<file path="config.mk">
export PLATFORM = ihp-sg13g2
export DESIGN_NAME = logic_gate_pipe
export DESIGN_NICKNAME = d
export VERILOG_FILES = /design/src/rtl/logic_gate_pipe.sv
export SDC_FILE = /design/constraint.sdc
export NUM_CORES = 1
export LEC_CHECK = 0
export BUFFER_PORTS_ARGS = -buffer_cell sg13g2_buf_2
export CAP_MARGIN = 20
export CORE_MARGIN = 35
export CORE_UTILIZATION = 50
export DETAILED_ROUTE_END_ITERATION = 8
export PLACE_DENSITY = 0.73
export RECOVER_POWER = 25
export REMOVE_ABC_BUFFERS = 1
export SLEW_MARGIN = 15
export SYNTH_ARGS = -nofsm -noshare
export SYNTH_HDL_FRONTEND = slang
export SYNTH_SLANG_ARGS = --single-unit
</file>
<file path="constraint.sdc">
create_clock -name clk -period 4.6 [get_ports clk]
set_input_delay 1.38 -clock clk [delete_from_list [all_inputs] [get_ports clk]]
set_output_delay 1.38 -clock clk [all_outputs]
set_load 0.03 [all_outputs]
</file>
<file path="src/rtl/logic_gate_pipe.sv">
// rtl/logic_gate_pipe.sv - two-stage valid/ready bitwise logic unit with result-change counter
module logic_gate_pipe #(
  parameter int WIDTH = 8,
  parameter int CNT_W = 16
) (
  input  logic             clk,
  input  logic             areset,
  input  logic             in_valid,
  output logic             in_ready,
  input  logic [WIDTH-1:0] in_1,
  input  logic [WIDTH-1:0] in_2,
  input  logic [2:0]       op_sel,
  output logic             out_valid,
  input  logic             out_ready,
  output logic [WIDTH-1:0] out_1,
  input  logic             cnt_clear,
  output logic [CNT_W-1:0] change_count
);

  localparam logic [CNT_W-1:0] CNT_MAX = {CNT_W{1'b1}};
  localparam logic [CNT_W-1:0] CNT_ONE = {{(CNT_W-1){1'b0}}, 1'b1};

  logic             s1_valid_q, s1_valid_d;
  logic [WIDTH-1:0] s1_a_q, s1_a_d;
  logic [WIDTH-1:0] s1_b_q, s1_b_d;
  logic [2:0]       s1_op_q, s1_op_d;
  logic             s2_valid_q, s2_valid_d;
  logic [WIDTH-1:0] out_q, out_d;
  logic [WIDTH-1:0] last_q, last_d;
  logic [CNT_W-1:0] cnt_q, cnt_d;

  logic             stall;
  logic             accept;
  logic             deliver;
  logic [WIDTH-1:0] result;

  assign stall        = s2_valid_q & ~out_ready;
  assign in_ready     = ~s1_valid_q | ~stall;
  assign accept       = in_valid & in_ready;
  assign deliver      = s2_valid_q & out_ready;
  assign out_valid    = s2_valid_q;
  assign out_1        = out_q;
  assign change_count = cnt_q;

  always_comb begin
    result = '0;
    case (s1_op_q)
      3'b000:  result = s1_a_q & s1_b_q;
      3'b001:  result = s1_a_q | s1_b_q;
      3'b010:  result = s1_a_q ^ s1_b_q;
      3'b011:  result = ~(s1_a_q & s1_b_q);
      3'b100:  result = ~(s1_a_q | s1_b_q);
      3'b101:  result = ~(s1_a_q ^ s1_b_q);
      3'b110:  result = s1_a_q & ~s1_b_q;
      default: result = s1_a_q;
    endcase
  end

  always_comb begin
    s1_valid_d = s1_valid_q;
    s1_a_d     = s1_a_q;
    s1_b_d     = s1_b_q;
    s1_op_d    = s1_op_q;
    s2_valid_d = s2_valid_q;
    out_d      = out_q;
    last_d     = last_q;
    cnt_d      = cnt_q;

    // Stage 1 may refill while stage 2 is stalled as long as it is empty.
    if (accept) begin
      s1_valid_d = 1'b1;
      s1_a_d     = in_1;
      s1_b_d     = in_2;
      s1_op_d    = op_sel;
    end else if (!stall) begin
      s1_valid_d = 1'b0;
    end

    if (!stall) begin
      s2_valid_d = s1_valid_q;
      if (s1_valid_q) begin
        out_d = result;
      end
    end

    if (deliver) begin
      last_d = out_q;
    end

    if (cnt_clear) begin
      cnt_d = '0;
    end else if (deliver && (out_q != last_q) && (cnt_q != CNT_MAX)) begin
      cnt_d = cnt_q + CNT_ONE;
    end
  end

  always_ff @(posedge clk or posedge areset) begin
    if (areset) begin
      s1_valid_q <= 1'b0;
      s1_a_q     <= '0;
      s1_b_q     <= '0;
      s1_op_q    <= '0;
      s2_valid_q <= 1'b0;
      out_q      <= '0;
      last_q     <= '0;
      cnt_q      <= '0;
    end else begin
      s1_valid_q <= s1_valid_d;
      s1_a_q     <= s1_a_d;
      s1_b_q     <= s1_b_d;
      s1_op_q    <= s1_op_d;
      s2_valid_q <= s2_valid_d;
      out_q      <= out_d;
      last_q     <= last_d;
      cnt_q      <= cnt_d;
    end
  end

endmodule
</file>
Yosys cells after proc, flatten, opt, wreduce, memory -nomap -nowiden
Cells that the tools add are included.
{ "word_totals": {"register_bits": 53, "inputBits": 24, "word_cells": 43} }
{ "classes": {"n_addsub": 1, "n_eq_ne": 9, "mux": 5, "bitwise": 15, "reduce_logical": 5} }
{ "ops": {"columns": ["cell", "count"], "rows": [
  ["case mux 8 bit (7 select lines)", 1],
  ["2-to-1 mux 16 bit", 2],
  ["inverter 8 bit", 4],
  ["adder 16 x 1 -> 16 bit (second input constant)", 1],
  ["AND 8 bit", 2],
  ["!= test 16 bit (second input constant)", 1],
  ["== test 3 bit (second input constant)", 3],
  ["!= test 8 bit", 1],
  ["OR 8 bit", 1],
  ["bitwise XOR 8 bit", 1],
  ["== test 3 x 2 -> 1 bit (second input constant)", 2],
  ["AND 1 bit", 3],
  ["== test 3 x 1 -> 1 bit (second input constant)", 1],
  ["zero test 3 bit", 1],
  ["inverter 1 bit", 3],
  ["logical AND 1 bit", 2],
  ["2-to-1 mux 1 bit", 2],
  ["!= test 2 x 1 -> 1 bit (second input constant)", 1],
  ["AND reduction 2 bit", 1],
  ["nonzero test 2 bit", 1],
  ["OR 1 bit", 1]
]} }

Longest topological paths before layout
Gate-level depths: netlist of the first run.
{ "depth": {"depth_word": 6, "mapped_depth": 7, "depth_no_buf": 5} }

Worst setup path after synthesis of the first run
No wires, ideal clock.
{ "synth_path": {"path_type": "input to output", "start": "in out_ready", "end": "out in_ready", "arrival_ns": 1.660, "required_ns": 3.220, "path_slack_ns": 1.560, "cell_stages": 1, "n_path_buf": 0, "path_cell_list": "nand3b_1"} }
{ "synth_via": {"elab_chain_cells": 4} }
{ "synth_rtl": {"columns": ["item", "line", "source"], "rows": [
  ["start: declaration", "14", "input logic out_ready,"],
  ["inverter 1 bit", "37", "assign stall = s2_valid_q & ~out_ready;"],
  ["AND 1 bit", "37", null],
  ["inverter 1 bit (no source line)", null, null],
  ["OR 1 bit", "38", "assign in_ready = ~s1_valid_q | ~stall;"],
  ["end: declaration", "9", "output logic in_ready,"]
]} }
Every way passes these cells.

Worst setup path in the final report of the first run
Ends and elaborated chain as after synthesis.

==> flow_metrics.tcl, run 1 <==
set metrics [dict create \
    cts.repair.resized 0 \
    drtIter0Drc 147 \
    period_minus_slack_ps 3140 \
    grt_use_metal2_pct 11.2 \
    p_leak_uw 0.290 \
    hold_viol 0 \
    cts_buffer_depth 2 \
    clk_pin_slew_ps 50 \
    yosys_warnings 1 \
    top_usage_layer "Metal2" \
    metal3_length_mm 4.26 \
    powerDensity_mw_per_mm2 197 \
    critical_path_class "in -> out" \
    setup_tns_ps 0 \
    gr-total-overflow 0 \
    core_area_mm2 0.0101 \
    slew_violations 0 \
    num_antenna_cells 0 \
    cts_hold_buf 0 \
    ys.flop_type "dfrbpq_1" \
    grt_start_max_net_pins 9 \
    grt_use_metal4_pct 0 \
    metal2_length_mm 5.51 \
    cts_tree "built" \
    synthTopCellsByArea "dfrbpq_1, mux2_1, nand3_1, o21ai_1, a21oi_1" \
    tightest_slew_ps 244 \
    ios 50 \
    grt_antenna_before_repair 0 \
    place.port_buffers 49 \
    register_area_mm2 0.00260 \
    synth-compound-area-share_pct 11.9 \
    crit_required_ps 3220 \
    initial_core_util_pct 52.5 \
    timing.final.crit_share_pct 68.2 \
    drive_above_1_share_pct 16.8 \
    syn_inst 303 \
    synth.most_common_cell "dfrbpq_1" \
    clk_latency_ps 230 \
    synth_cell_types 30 \
    max-slew-margin-rel_pct 90.3 \
    yosysTopAreaCell "dfrbpq_1" \
    root_buffer "buf_4" \
    wirelength_mm 9.96 \
    synthXorXnorAreaFrac_pct 2.47 \
    synth_common_cells "dfrbpq_1, mux2_1, nand3_1" \
    rsz0062_at_grt "no" \
    syn_avg_cell_area_um2 17.5 \
    skew_ps 6.90 \
    startpoint "out_ready" \
    synthDominantCellAreaShare_pct 49.0 \
    wl_per_cell_um 26.6 \
    groute.usage.overall_pct 4.35 \
    gp_congestion 0.505 \
    cts_buffers 9 \
    multi_input_area_mm2 0.00247 \
    max-vdd-ir-drop_uv 1820 \
    synth_mux_area_share_pct 11.6 \
    fin_nets 398 \
    first_global_vias 2287 \
    h-tree-depth 3 \
    hold_start "s1_valid_q" \
    die_x_um 173 \
    final_cell_count_no_fill 375 \
    avgViaCountPerCell 6.26 \
    syn2layout_area_growth_pct 12.1 \
    drtPass1Iterations 5 \
    setup_violations 0 \
    num_vias 2348 \
    cts_sinks 53 \
    endpoint_kind "primary output" \
    drc 0 \
    hold_class "reg -> reg" \
    num_rows 26 \
    status "complete, no violations" \
    syn-cell-area_mm2 0.00530 \
    seq_area_frac_synth_pct 49.0 \
    dp_hpwl_mm 7.83 \
    synth-seq-cells 53 \
    post-cts-setup-buffer-count 0 \
    place_inst 363 \
    synth_comb_area_leader "simple AND/OR/NAND/NOR gates" \
    wl_metal4_um 185 \
    start_kind "primary input" \
    postRouteAntennaNets 0 \
    maxCapViolCount 0 \
    taps 0 \
    cp.arrival_ps 1760 \
    grtUsagemetal3_pct 6.68 \
    fin_hold_ws_ps 302 \
    fillers 535 \
    synth-simple-area-share_pct 20.7 \
    max_freq_ghz 0.319 \
    reg2reg_from "s1_op_q[1]" \
    die_y_um 173 \
    critPathMaxFanout 4 \
    drv_fanout 0 \
    dieArea_mm2 0.0299 \
    grt_pass1_wl_mm 15.0 \
]
-- metal layers --
layer,part of all wire [%],vias to the layer above
Metal2,55,1037
Metal1,-,1271
Metal4,1.9,0
Metal5,0,-
Metal3,43,40
-- registers in the layout, indices dropped and copies added (netlist names) --
| register | cells |
|---|---|
| out_valid | 1 |
| s1_a_q | 8 |
| last_q | 8 |
| s1_op_q | 3 |
| s1_b_q | 8 |
| out_1 | 8 |
| s1_valid_q | 1 |
| change_count | 16 |
-- through the flow --
step | worst slack (ps) | utilization (%) | power, µW | instance area, µm²
after floorplan | 1560 | - | 933 | 5160
after global placement | 1490 | 57.4 | 1000 | 5790
after detailed placement | 1480 | 57.4 | 1010 | 5790
after CTS | 1470 | 58.8 | 1180 | 5940
after global routing | 1430 | 58.8 | 1220 | 5940
final | 1460 | 58.8 | 1170 | 5940
-- critical path, stage by stage --
cell	delay [ps]
buf_1	80
nand3b_1	150
buf_2	150
-- final cells by class --
class	count	area share, %
clock inverter	3	0.275
clock buffer	9	2.20
timing repair buffer	75	10.6
inverter	16	1.47
sequential	53	43.7
multi-input combinational	219	41.7
-- placed cells by master, fill, tap and decap left out --
| cell type | count |
|---|---|
| buf_4 | 9 |
| nand4_1 | 8 |
| xor2_1 | 8 |
| nor3_1 | 16 |
| buf_2 | 48 |
| buf_1 | 27 |
| xnor2_1 | 1 |
| dfrbpq_1 | 53 |
| inv_1 | 19 |
| nand2b_1 | 12 |
| and2_1 | 5 |
| nor4_1 | 7 |
| a22oi_1 | 8 |
| nor3_2 | 2 |
| nand3b_1 | 2 |
| nor4_2 | 2 |
| and3_1 | 1 |
| nor2b_1 | 8 |
| a21o_1 | 12 |
| nand3_1 | 24 |
| a21oi_1 | 19 |
| mux2_1 | 34 |
| a21oi_2 | 1 |
| nor2b_2 | 1 |
| o21ai_1 | 21 |
| nor2_1 | 14 |
| or3_1 | 5 |
| a221oi_1 | 1 |
| nand2_1 | 7 |
-- kinds of logic after synthesis --
kind of cell	count (synthesis)
simple gates	114
compound gates	62
flops	53
mux	34
buf+inv	31
xor+xnor	9
-- where the power goes --
group | total [µW] | internal, µW | switching (µW)
sequential | 769 | 718 | 50.9
clock | 170 | 74.1 | 95.2
combinational | 233 | 111 | 122
total | 1170 | 903 | 268
-- worst paths after layout --
check | end | slack, ps | cells past startpoint
setup / recovery | in_ready | 1460 | 3
hold / removal | out_valid | 300 | 1
setup reg to reg | out_1[3] | 3230 | 8
hold reg to reg | out_valid | 300 | 1
max in group asynchronous | last_q[6] | 2340 | 5
min in group asynchronous | change_count[2] | 1500 | 2
No activity file was read; power rests on OpenSTA's default activity.
==> inputs of run 2 (changes only) <==
--- a/config.mk
+++ b/config.mk
@@ -5,6 +5,7 @@
 export SDC_FILE = /design/constraint.sdc
 export NUM_CORES = 1
 export LEC_CHECK = 0
+export ABC_AREA = 1
 export BUFFER_PORTS_ARGS = -buffer_cell sg13g2_buf_2
 export CAP_MARGIN = 20
 export CORE_MARGIN = 35
==> constraint.sdc (replaced) <==
create_clock -name clk -period 2.9 [get_ports clk]
set_input_delay 0.87 -clock clk [delete_from_list [all_inputs] [get_ports clk]]
set_output_delay 0.87 -clock clk [all_outputs]
set_load 0.03 [all_outputs]
==> run 2 against run 1 <==
Clock power increased by 59%. Critical path depth increased by 1. Clock skew about the same. Final cell count increased by 13%. Sequential share of layout area increased by 1.7 points.
==> flow_metrics.tcl, run 2 <==
set metrics [dict create \
    timing.final.crit_share_pct 73.8 \
    cts_sinks 53 \
    drive_above_1_share_pct 14.9 \
    endpoint_kind "primary output" \
    synth_cell_types 22 \
    gp_congestion 0.500 \
    setup_violations 0 \
    slew_violations 0 \
    fin_hold_ws_ps 298 \
    path_cells "buf_1 > inv_1 > nand3_1 > buf_2" \
    drtPass1Iterations 4 \
    setup_ws_ps 759 \
    p_sw_uw 442 \
    reg2reg_to "change_count[4]" \
    largest_reg_flops 16 \
    first_global_vias 2428 \
    wl_per_cell_um 22.6 \
    die_x_um 170 \
    yosys_warnings 1 \
    status "complete, no violations" \
    grt_antenna_before_repair 0 \
    cts_tree "built" \
    final_cell_mix "dfrbpq_1, inv_1, nor2_1" \
    p_leak_uw 0.255 \
    clk_pin_slew_ps 50 \
    avgViaCountPerCell 5.81 \
    drv_fanout 0 \
    syn_avg_cell_area_um2 14.5 \
    swShare_pct 24.0 \
    synthDominantCellAreaShare_pct 51.6 \
    cts_hold_buf 0 \
    die_y_um 170 \
    dieArea_mm2 0.0290 \
    cts.repair.resized 0 \
    cp.arrival_ps 1270 \
    num_antenna_cells 0 \
    initial_core_util_pct 53.3 \
    syn-cell-area_mm2 0.00503 \
    grt_start_max_net_pins 9 \
    skew_ps 6.43 \
    dp_hpwl_mm 7.66 \
    num_rows 25 \
    max-vdd-ir-drop_uv 3400 \
    crit_required_ps 2030 \
    rsz0062_at_grt "no" \
    post-cts-setup-buffer-count 0 \
    cts_buffers 9 \
    synth_common_cells "dfrbpq_1, nor2_1, inv_1, nand2_1" \
    ys.flop_type "dfrbpq_1" \
    setup_tns_ps 0 \
    wirelength_mm 9.56 \
    drc 0 \
    place.port_buffers 49 \
    clk_latency_ps 230 \
    grt_pass1_wl_mm 14.8 \
    hold_viol 0 \
    hold_class "reg -> reg" \
    cts_buffer_depth 2 \
    final_common_cell "dfrbpq_1" \
    maxCapViolCount 0 \
    critPathMaxFanout 3 \
    cp_slowest_cell "buf_2" \
    startpoint "out_ready" \
    power.internal_uw 1400 \
    r2r_slack_ps 780 \
    drtIter0Drc 80 \
    yosysTopAreaCell "dfrbpq_1" \
    gr-total-overflow 0 \
    synthTopCellsByArea "dfrbpq_1, nor2_1, nand2_1, nand3_1, o21ai_1" \
    groute.usage.overall_pct 4.48 \
    core_area_mm2 0.00943 \
    reg2reg_from "change_count[0]" \
    dp_slack_ps 754 \
    max_freq_ghz 0.467 \
    h-tree-depth 3 \
    ios 50 \
    max-slew-margin-rel_pct 77.8 \
    critical_path_class "in -> out" \
    power_frac_seq_pct 65.3 \
    taps 0 \
    num_vias 2456 \
    period_minus_slack_ps 2140 \
    cpPeakStageDelay_ps 160 \
    powerDensity_mw_per_mm2 322 \
    endpoint "in_ready" \
    syn_inst 348 \
    clockPowerShare_pct 14.7 \
    postRouteAntennaNets 0 \
    synth-seq-cells 53 \
    root_buffer "buf_4" \
    syn2layout_area_growth_pct 13.6 \
    start_kind "primary input" \
    seq_area_frac_synth_pct 51.6 \
    worst-r2r-cell-count 12 \
    tightest_slew_ps 557 \
    fillers 524 \
    combPwrFrac_pct 20.1 \
    fin_nets 446 \
    synth.most_common_cell "dfrbpq_1" \
]
==> run 2: cell count changes in the layout (fill, tap and decap cells not counted), moves of 7 or more <==
cell / change
nand3b_1: +7
a21oi_1: +11
nand2_1: +40
mux2_1: -33
nand2b_1: -11
nor2_1: +35
o21ai_1: +11
nand3_1: +8
a22oi_1: -8
inv_1: +31
a21o_1: -11
==> run 2: metrics by stage <==
step / utilization [%] / cell area, µm² / std cells / power, µW
final: 60.6 / 5710 / 423 / 1840
after global routing: 60.6 / 5710 / 423 / 1930
after CTS: 60.6 / 5720 / 423 / 1860
after detailed placement: 59.0 / 5570 / 411 / 1590
after global placement: 59.0 / 5570 / 411 / 1580
after floorplan: - / 4950 / 338 / 1460
==> run 2: cells by family after synthesis <==
logic type	share of synthesized area, %
flip-flops	51.6
AO/OA/AOI/OAI	12.0
AND/OR/NAND/NOR	28.5
XOR/XNOR	0.865
buffers and inverters	6.71
multiplexers	0.361
==> run 2: per-layer routing <==
metal | routed length [µm] | global-route usage (%) | share of wire, % | up-vias
Metal2 | 4740 | 10.4 | 50 | 1080
Metal4 | 168 | 0 | 1.8 | 0
Metal1 | - | - | - | 1337
Metal3 | 4650 | 7.76 | 49 | 39
Metal5 | 0 | 0 | 0 | -
==> run 2: area by class of cell <==
class	count	area (µm²)	area share [%]
inverters	47	256	4.48
clock buffers	9	131	2.29
multi-input cells	238	2100	36.7
flip-flops and latches	53	2600	45.4
repair buffers	73	617	10.8
clock inverters	3	16.3	0.286
==> run 2: critical path, delay by kind of cell <==
family | cells | cell delay [ps]
and+or+nand+nor | 1 | 130
buffers and inverters | 3 | 270
==> run 2: how the worst min path moves through the flow <==
| stage | depth (start not counted) | end | start |
|---|---|---|---|
| floorplan | 2 | last_q[7] | last_q[7] |
| global placement | 2 | last_q[7] | last_q[7] |
| detailed placement | 2 | last_q[7] | last_q[7] |
| CTS | 2 | last_q[7] | last_q[7] |
| global route | 2 | last_q[4] | last_q[4] |
| finish | 2 | last_q[7] | last_q[7] |
==> run 2: power by group through the flow <==
stage	registers (µW)	clock network, µW	logic [µW]
final	1200	270	370
after global routing	1210	301	413
after CTS	1200	279	376
after detailed placement	1220	0	374
after global placement	1210	0	368
after floorplan	1250	0	208
==> inputs of run 3 (changes only) <==
--- a/config.mk
+++ b/config.mk
@@ -11,7 +11,7 @@
 export CORE_MARGIN = 35
 export CORE_UTILIZATION = 50
 export DETAILED_ROUTE_END_ITERATION = 8
-export PLACE_DENSITY = 0.73
+export PLACE_DENSITY = 0.76
 export RECOVER_POWER = 25
 export REMOVE_ABC_BUFFERS = 1
 export SLEW_MARGIN = 15
==> constraint.sdc (replaced) <==
create_clock -name clk -period 1.9 [get_ports clk]
set_input_delay 0.57 -clock clk [delete_from_list [all_inputs] [get_ports clk]]
set_output_delay 0.57 -clock clk [all_outputs]
set_load 0.03 [all_outputs]
==> run 3 against run 2 <==
Sequential power grew 53%. Sequential share of layout area is 2.2 points lower. Critical path type is now reg -> reg. Total power up 55%. Clock power up 56%. Combinational power rose by 59%. Largest cell class unchanged. Register-to-register slack worse by 780 ps. Critical endpoint is now change_count[6]. The flow now finishes with violations (setup timing).
==> flow_metrics.tcl, run 3 (same netlist as run 2, synthesis figures left out) <==
set metrics [dict create \
    status "finished, violations left" \
    violations "setup timing" \
    hold_start "last_q[7]" \
    wl_per_cell_um 24.1 \
    gr-total-overflow 0 \
    path_cells "nand2_2 > nor3_2 > buf_1 > buf_1 > buf_1 > buf_1 > buf_1 > buf_1 > buf_1 > buf_1 > buf_1 > buf_1 > buf_1 > buf_1 > nand2_1 > inv_2 > nand2_1 > inv_1 > nor2_1 > nor3_1 > nand2_1 > nand2_1" \
    drv_fanout 0 \
    grt_start_max_net_pins 9 \
    wirelength_mm 11.1 \
    cp_slowest_cell "dfrbpq_2" \
    grt_pass1_wl_mm 15.7 \
    postRouteAntennaNets 0 \
    largest_reg_flops 16 \
    grt_antenna_before_repair 0 \
    reg2reg_from "change_count[1]" \
    cts_buffer_depth 2 \
    root_buffer "buf_4" \
    metal2_length_mm 5.77 \
    dieArea_mm2 0.0290 \
    drtPass1Iterations 4 \
    clk_latency_ps 240 \
    fin_nets 483 \
    clockPowerShare_pct 14.8 \
    dp_slack_ps 28.3 \
    initial_core_util_pct 53.3 \
    core_area_mm2 0.00943 \
    drtIter0Drc 186 \
    first_global_vias 2506 \
    max-slew-margin-rel_pct 76.1 \
    period_minus_slack_ps 1900 \
    num_vias 2740 \
    critical_path_class "reg -> reg" \
    wl_metal4_um 492 \
    die_y_um 170 \
    powerDensity_mw_per_mm2 474 \
    clk_pin_slew_ps 50 \
    timing.final.crit_share_pct 100 \
    num_antenna_cells 0 \
    setup_violations 1 \
    power_frac_seq_pct 64.5 \
    crit_required_ps 2020 \
    taps 0 \
    power.internal_uw 2150 \
    critPathMaxFanout 4 \
    drive_above_1_share_pct 15.7 \
    fillers 479 \
    cts_buffers 9 \
    die_x_um 170 \
    max-vdd-ir-drop_uv 4860 \
    groute.usage.overall_pct 4.71 \
    cts_hold_buf 0 \
    slew_violations 0 \
    hold_class "reg -> reg" \
    cp.arrival_ps 2030 \
    hold_viol 0 \
    cpPeakStageDelay_ps 210 \
    place.port_buffers 49 \
    setup_ws_ps -4.45 \
    cpMostUsedCell "buf_1" \
    h-tree-depth 3 \
    avgViaCountPerCell 5.96 \
    dp_hpwl_mm 8.06 \
    p_leak_uw 0.246 \
    ios 50 \
    gp_congestion 0.499 \
    top_layer_used "Metal4" \
    tightest_slew_ps 599 \
    p_sw_uw 702 \
    maxCapViolCount 0 \
    num_rows 25 \
    syn2layout_area_growth_pct 19.5 \
    skew_ps 10.3 \
    max_freq_ghz 0.525 \
    cts_sinks 53 \
    startpoint "change_count[1]" \
    metal3_length_mm 4.84 \
    final_cell_mix "buf_1, dfrbpq_1, buf_2" \
    combPwrFrac_pct 20.7 \
    r2r_slack_ps -4 \
    fin_hold_ws_ps 300 \
    swShare_pct 24.6 \
    final_common_cell "buf_1" \
    cts_tree "built" \
    start_kind "flip-flop" \
    drc 0 \
    endpoint_kind "flip-flop" \
]
## run 3: cell types whose count changed in the layout (fill, tap and decap cells not counted)
cell,change
nor2_1,-1
inv_2,+1
buf_1,+33
dfrbpq_1,-3
buf_2,+2
nor2_2,+1
dfrbpq_2,+3
buf_4,+2
inv_1,-1
## run 3: layer usage
layer | vias up | track usage (%)
Metal3 | 87 | 7.74
Metal2 | 1237 | 11.5
Metal5 | - | 0
Metal4 | 0 | 0
Metal1 | 1416 | -
## run 3: path summary, 6_finish.rpt
| kind | endpoint | depth (start not counted) |
|---|---|---|
| worst max-delay path | change_count[6] | 22 |
| worst min-delay path | last_q[7] | 2 |
| worst max register to register | change_count[6] | 22 |
| worst min register to register | last_q[7] | 2 |
| max in group asynchronous | change_count[3] | 4 |
| min in group asynchronous | s1_a_q[4] | 2 |
## run 3: final cells by class
cell class                 instances  area (µm²)  share of cell area, %
timing repair buffer             110         904                   15.0
multi-input combinational        238        2100                   35.0
inverter                          47         258                   4.29
clock inverter                     3        16.3                  0.272
sequential                        53        2600                   43.3
clock buffer                       9         131                   2.17
## run 3: critical path, delay by kind of cell, from the launching register on
| family | cells | cell delay, ps |
|---|---|---|
| DFF | 1 | 210 |
| buffers and inverters | 14 | 1020 |
| and+or+nand+nor | 8 | 570 |
## run 3: power by group through the flow
stage	logic, µW	registers (µW)	clock network (µW)
2_1_floorplan	318	1910	0
6_report	589	1840	422
3_3_place_gp	566	1850	0
3_5_place_dp	580	1860	0
4_1_cts	581	1840	428
5_1_grt	654	1850	471
## run 3: per-stage QoR
step / utilization [%] / total power, µW / TNS (ps) / instance area [µm²] / instances
after floorplan: - / 2220 / 0 / 4950 / 338
after global placement: 59.6 / 2420 / 0 / 5620 / 414
after detailed placement: 59.6 / 2440 / 0 / 5620 / 414
after CTS: 61.2 / 2850 / 0 / 5780 / 427
after global routing: 63.7 / 2970 / -458 / 6010 / 460
final: 63.7 / 2850 / -4.45 / 6010 / 460
## run 3: what timing repair did
item                                    CTS  global route
gates resized for setup                   0             8
pin swaps                                 0             9
setup buffers                             1            34
hold endpoints to repair                  0             0
endpoints found under the setup margin    1            15
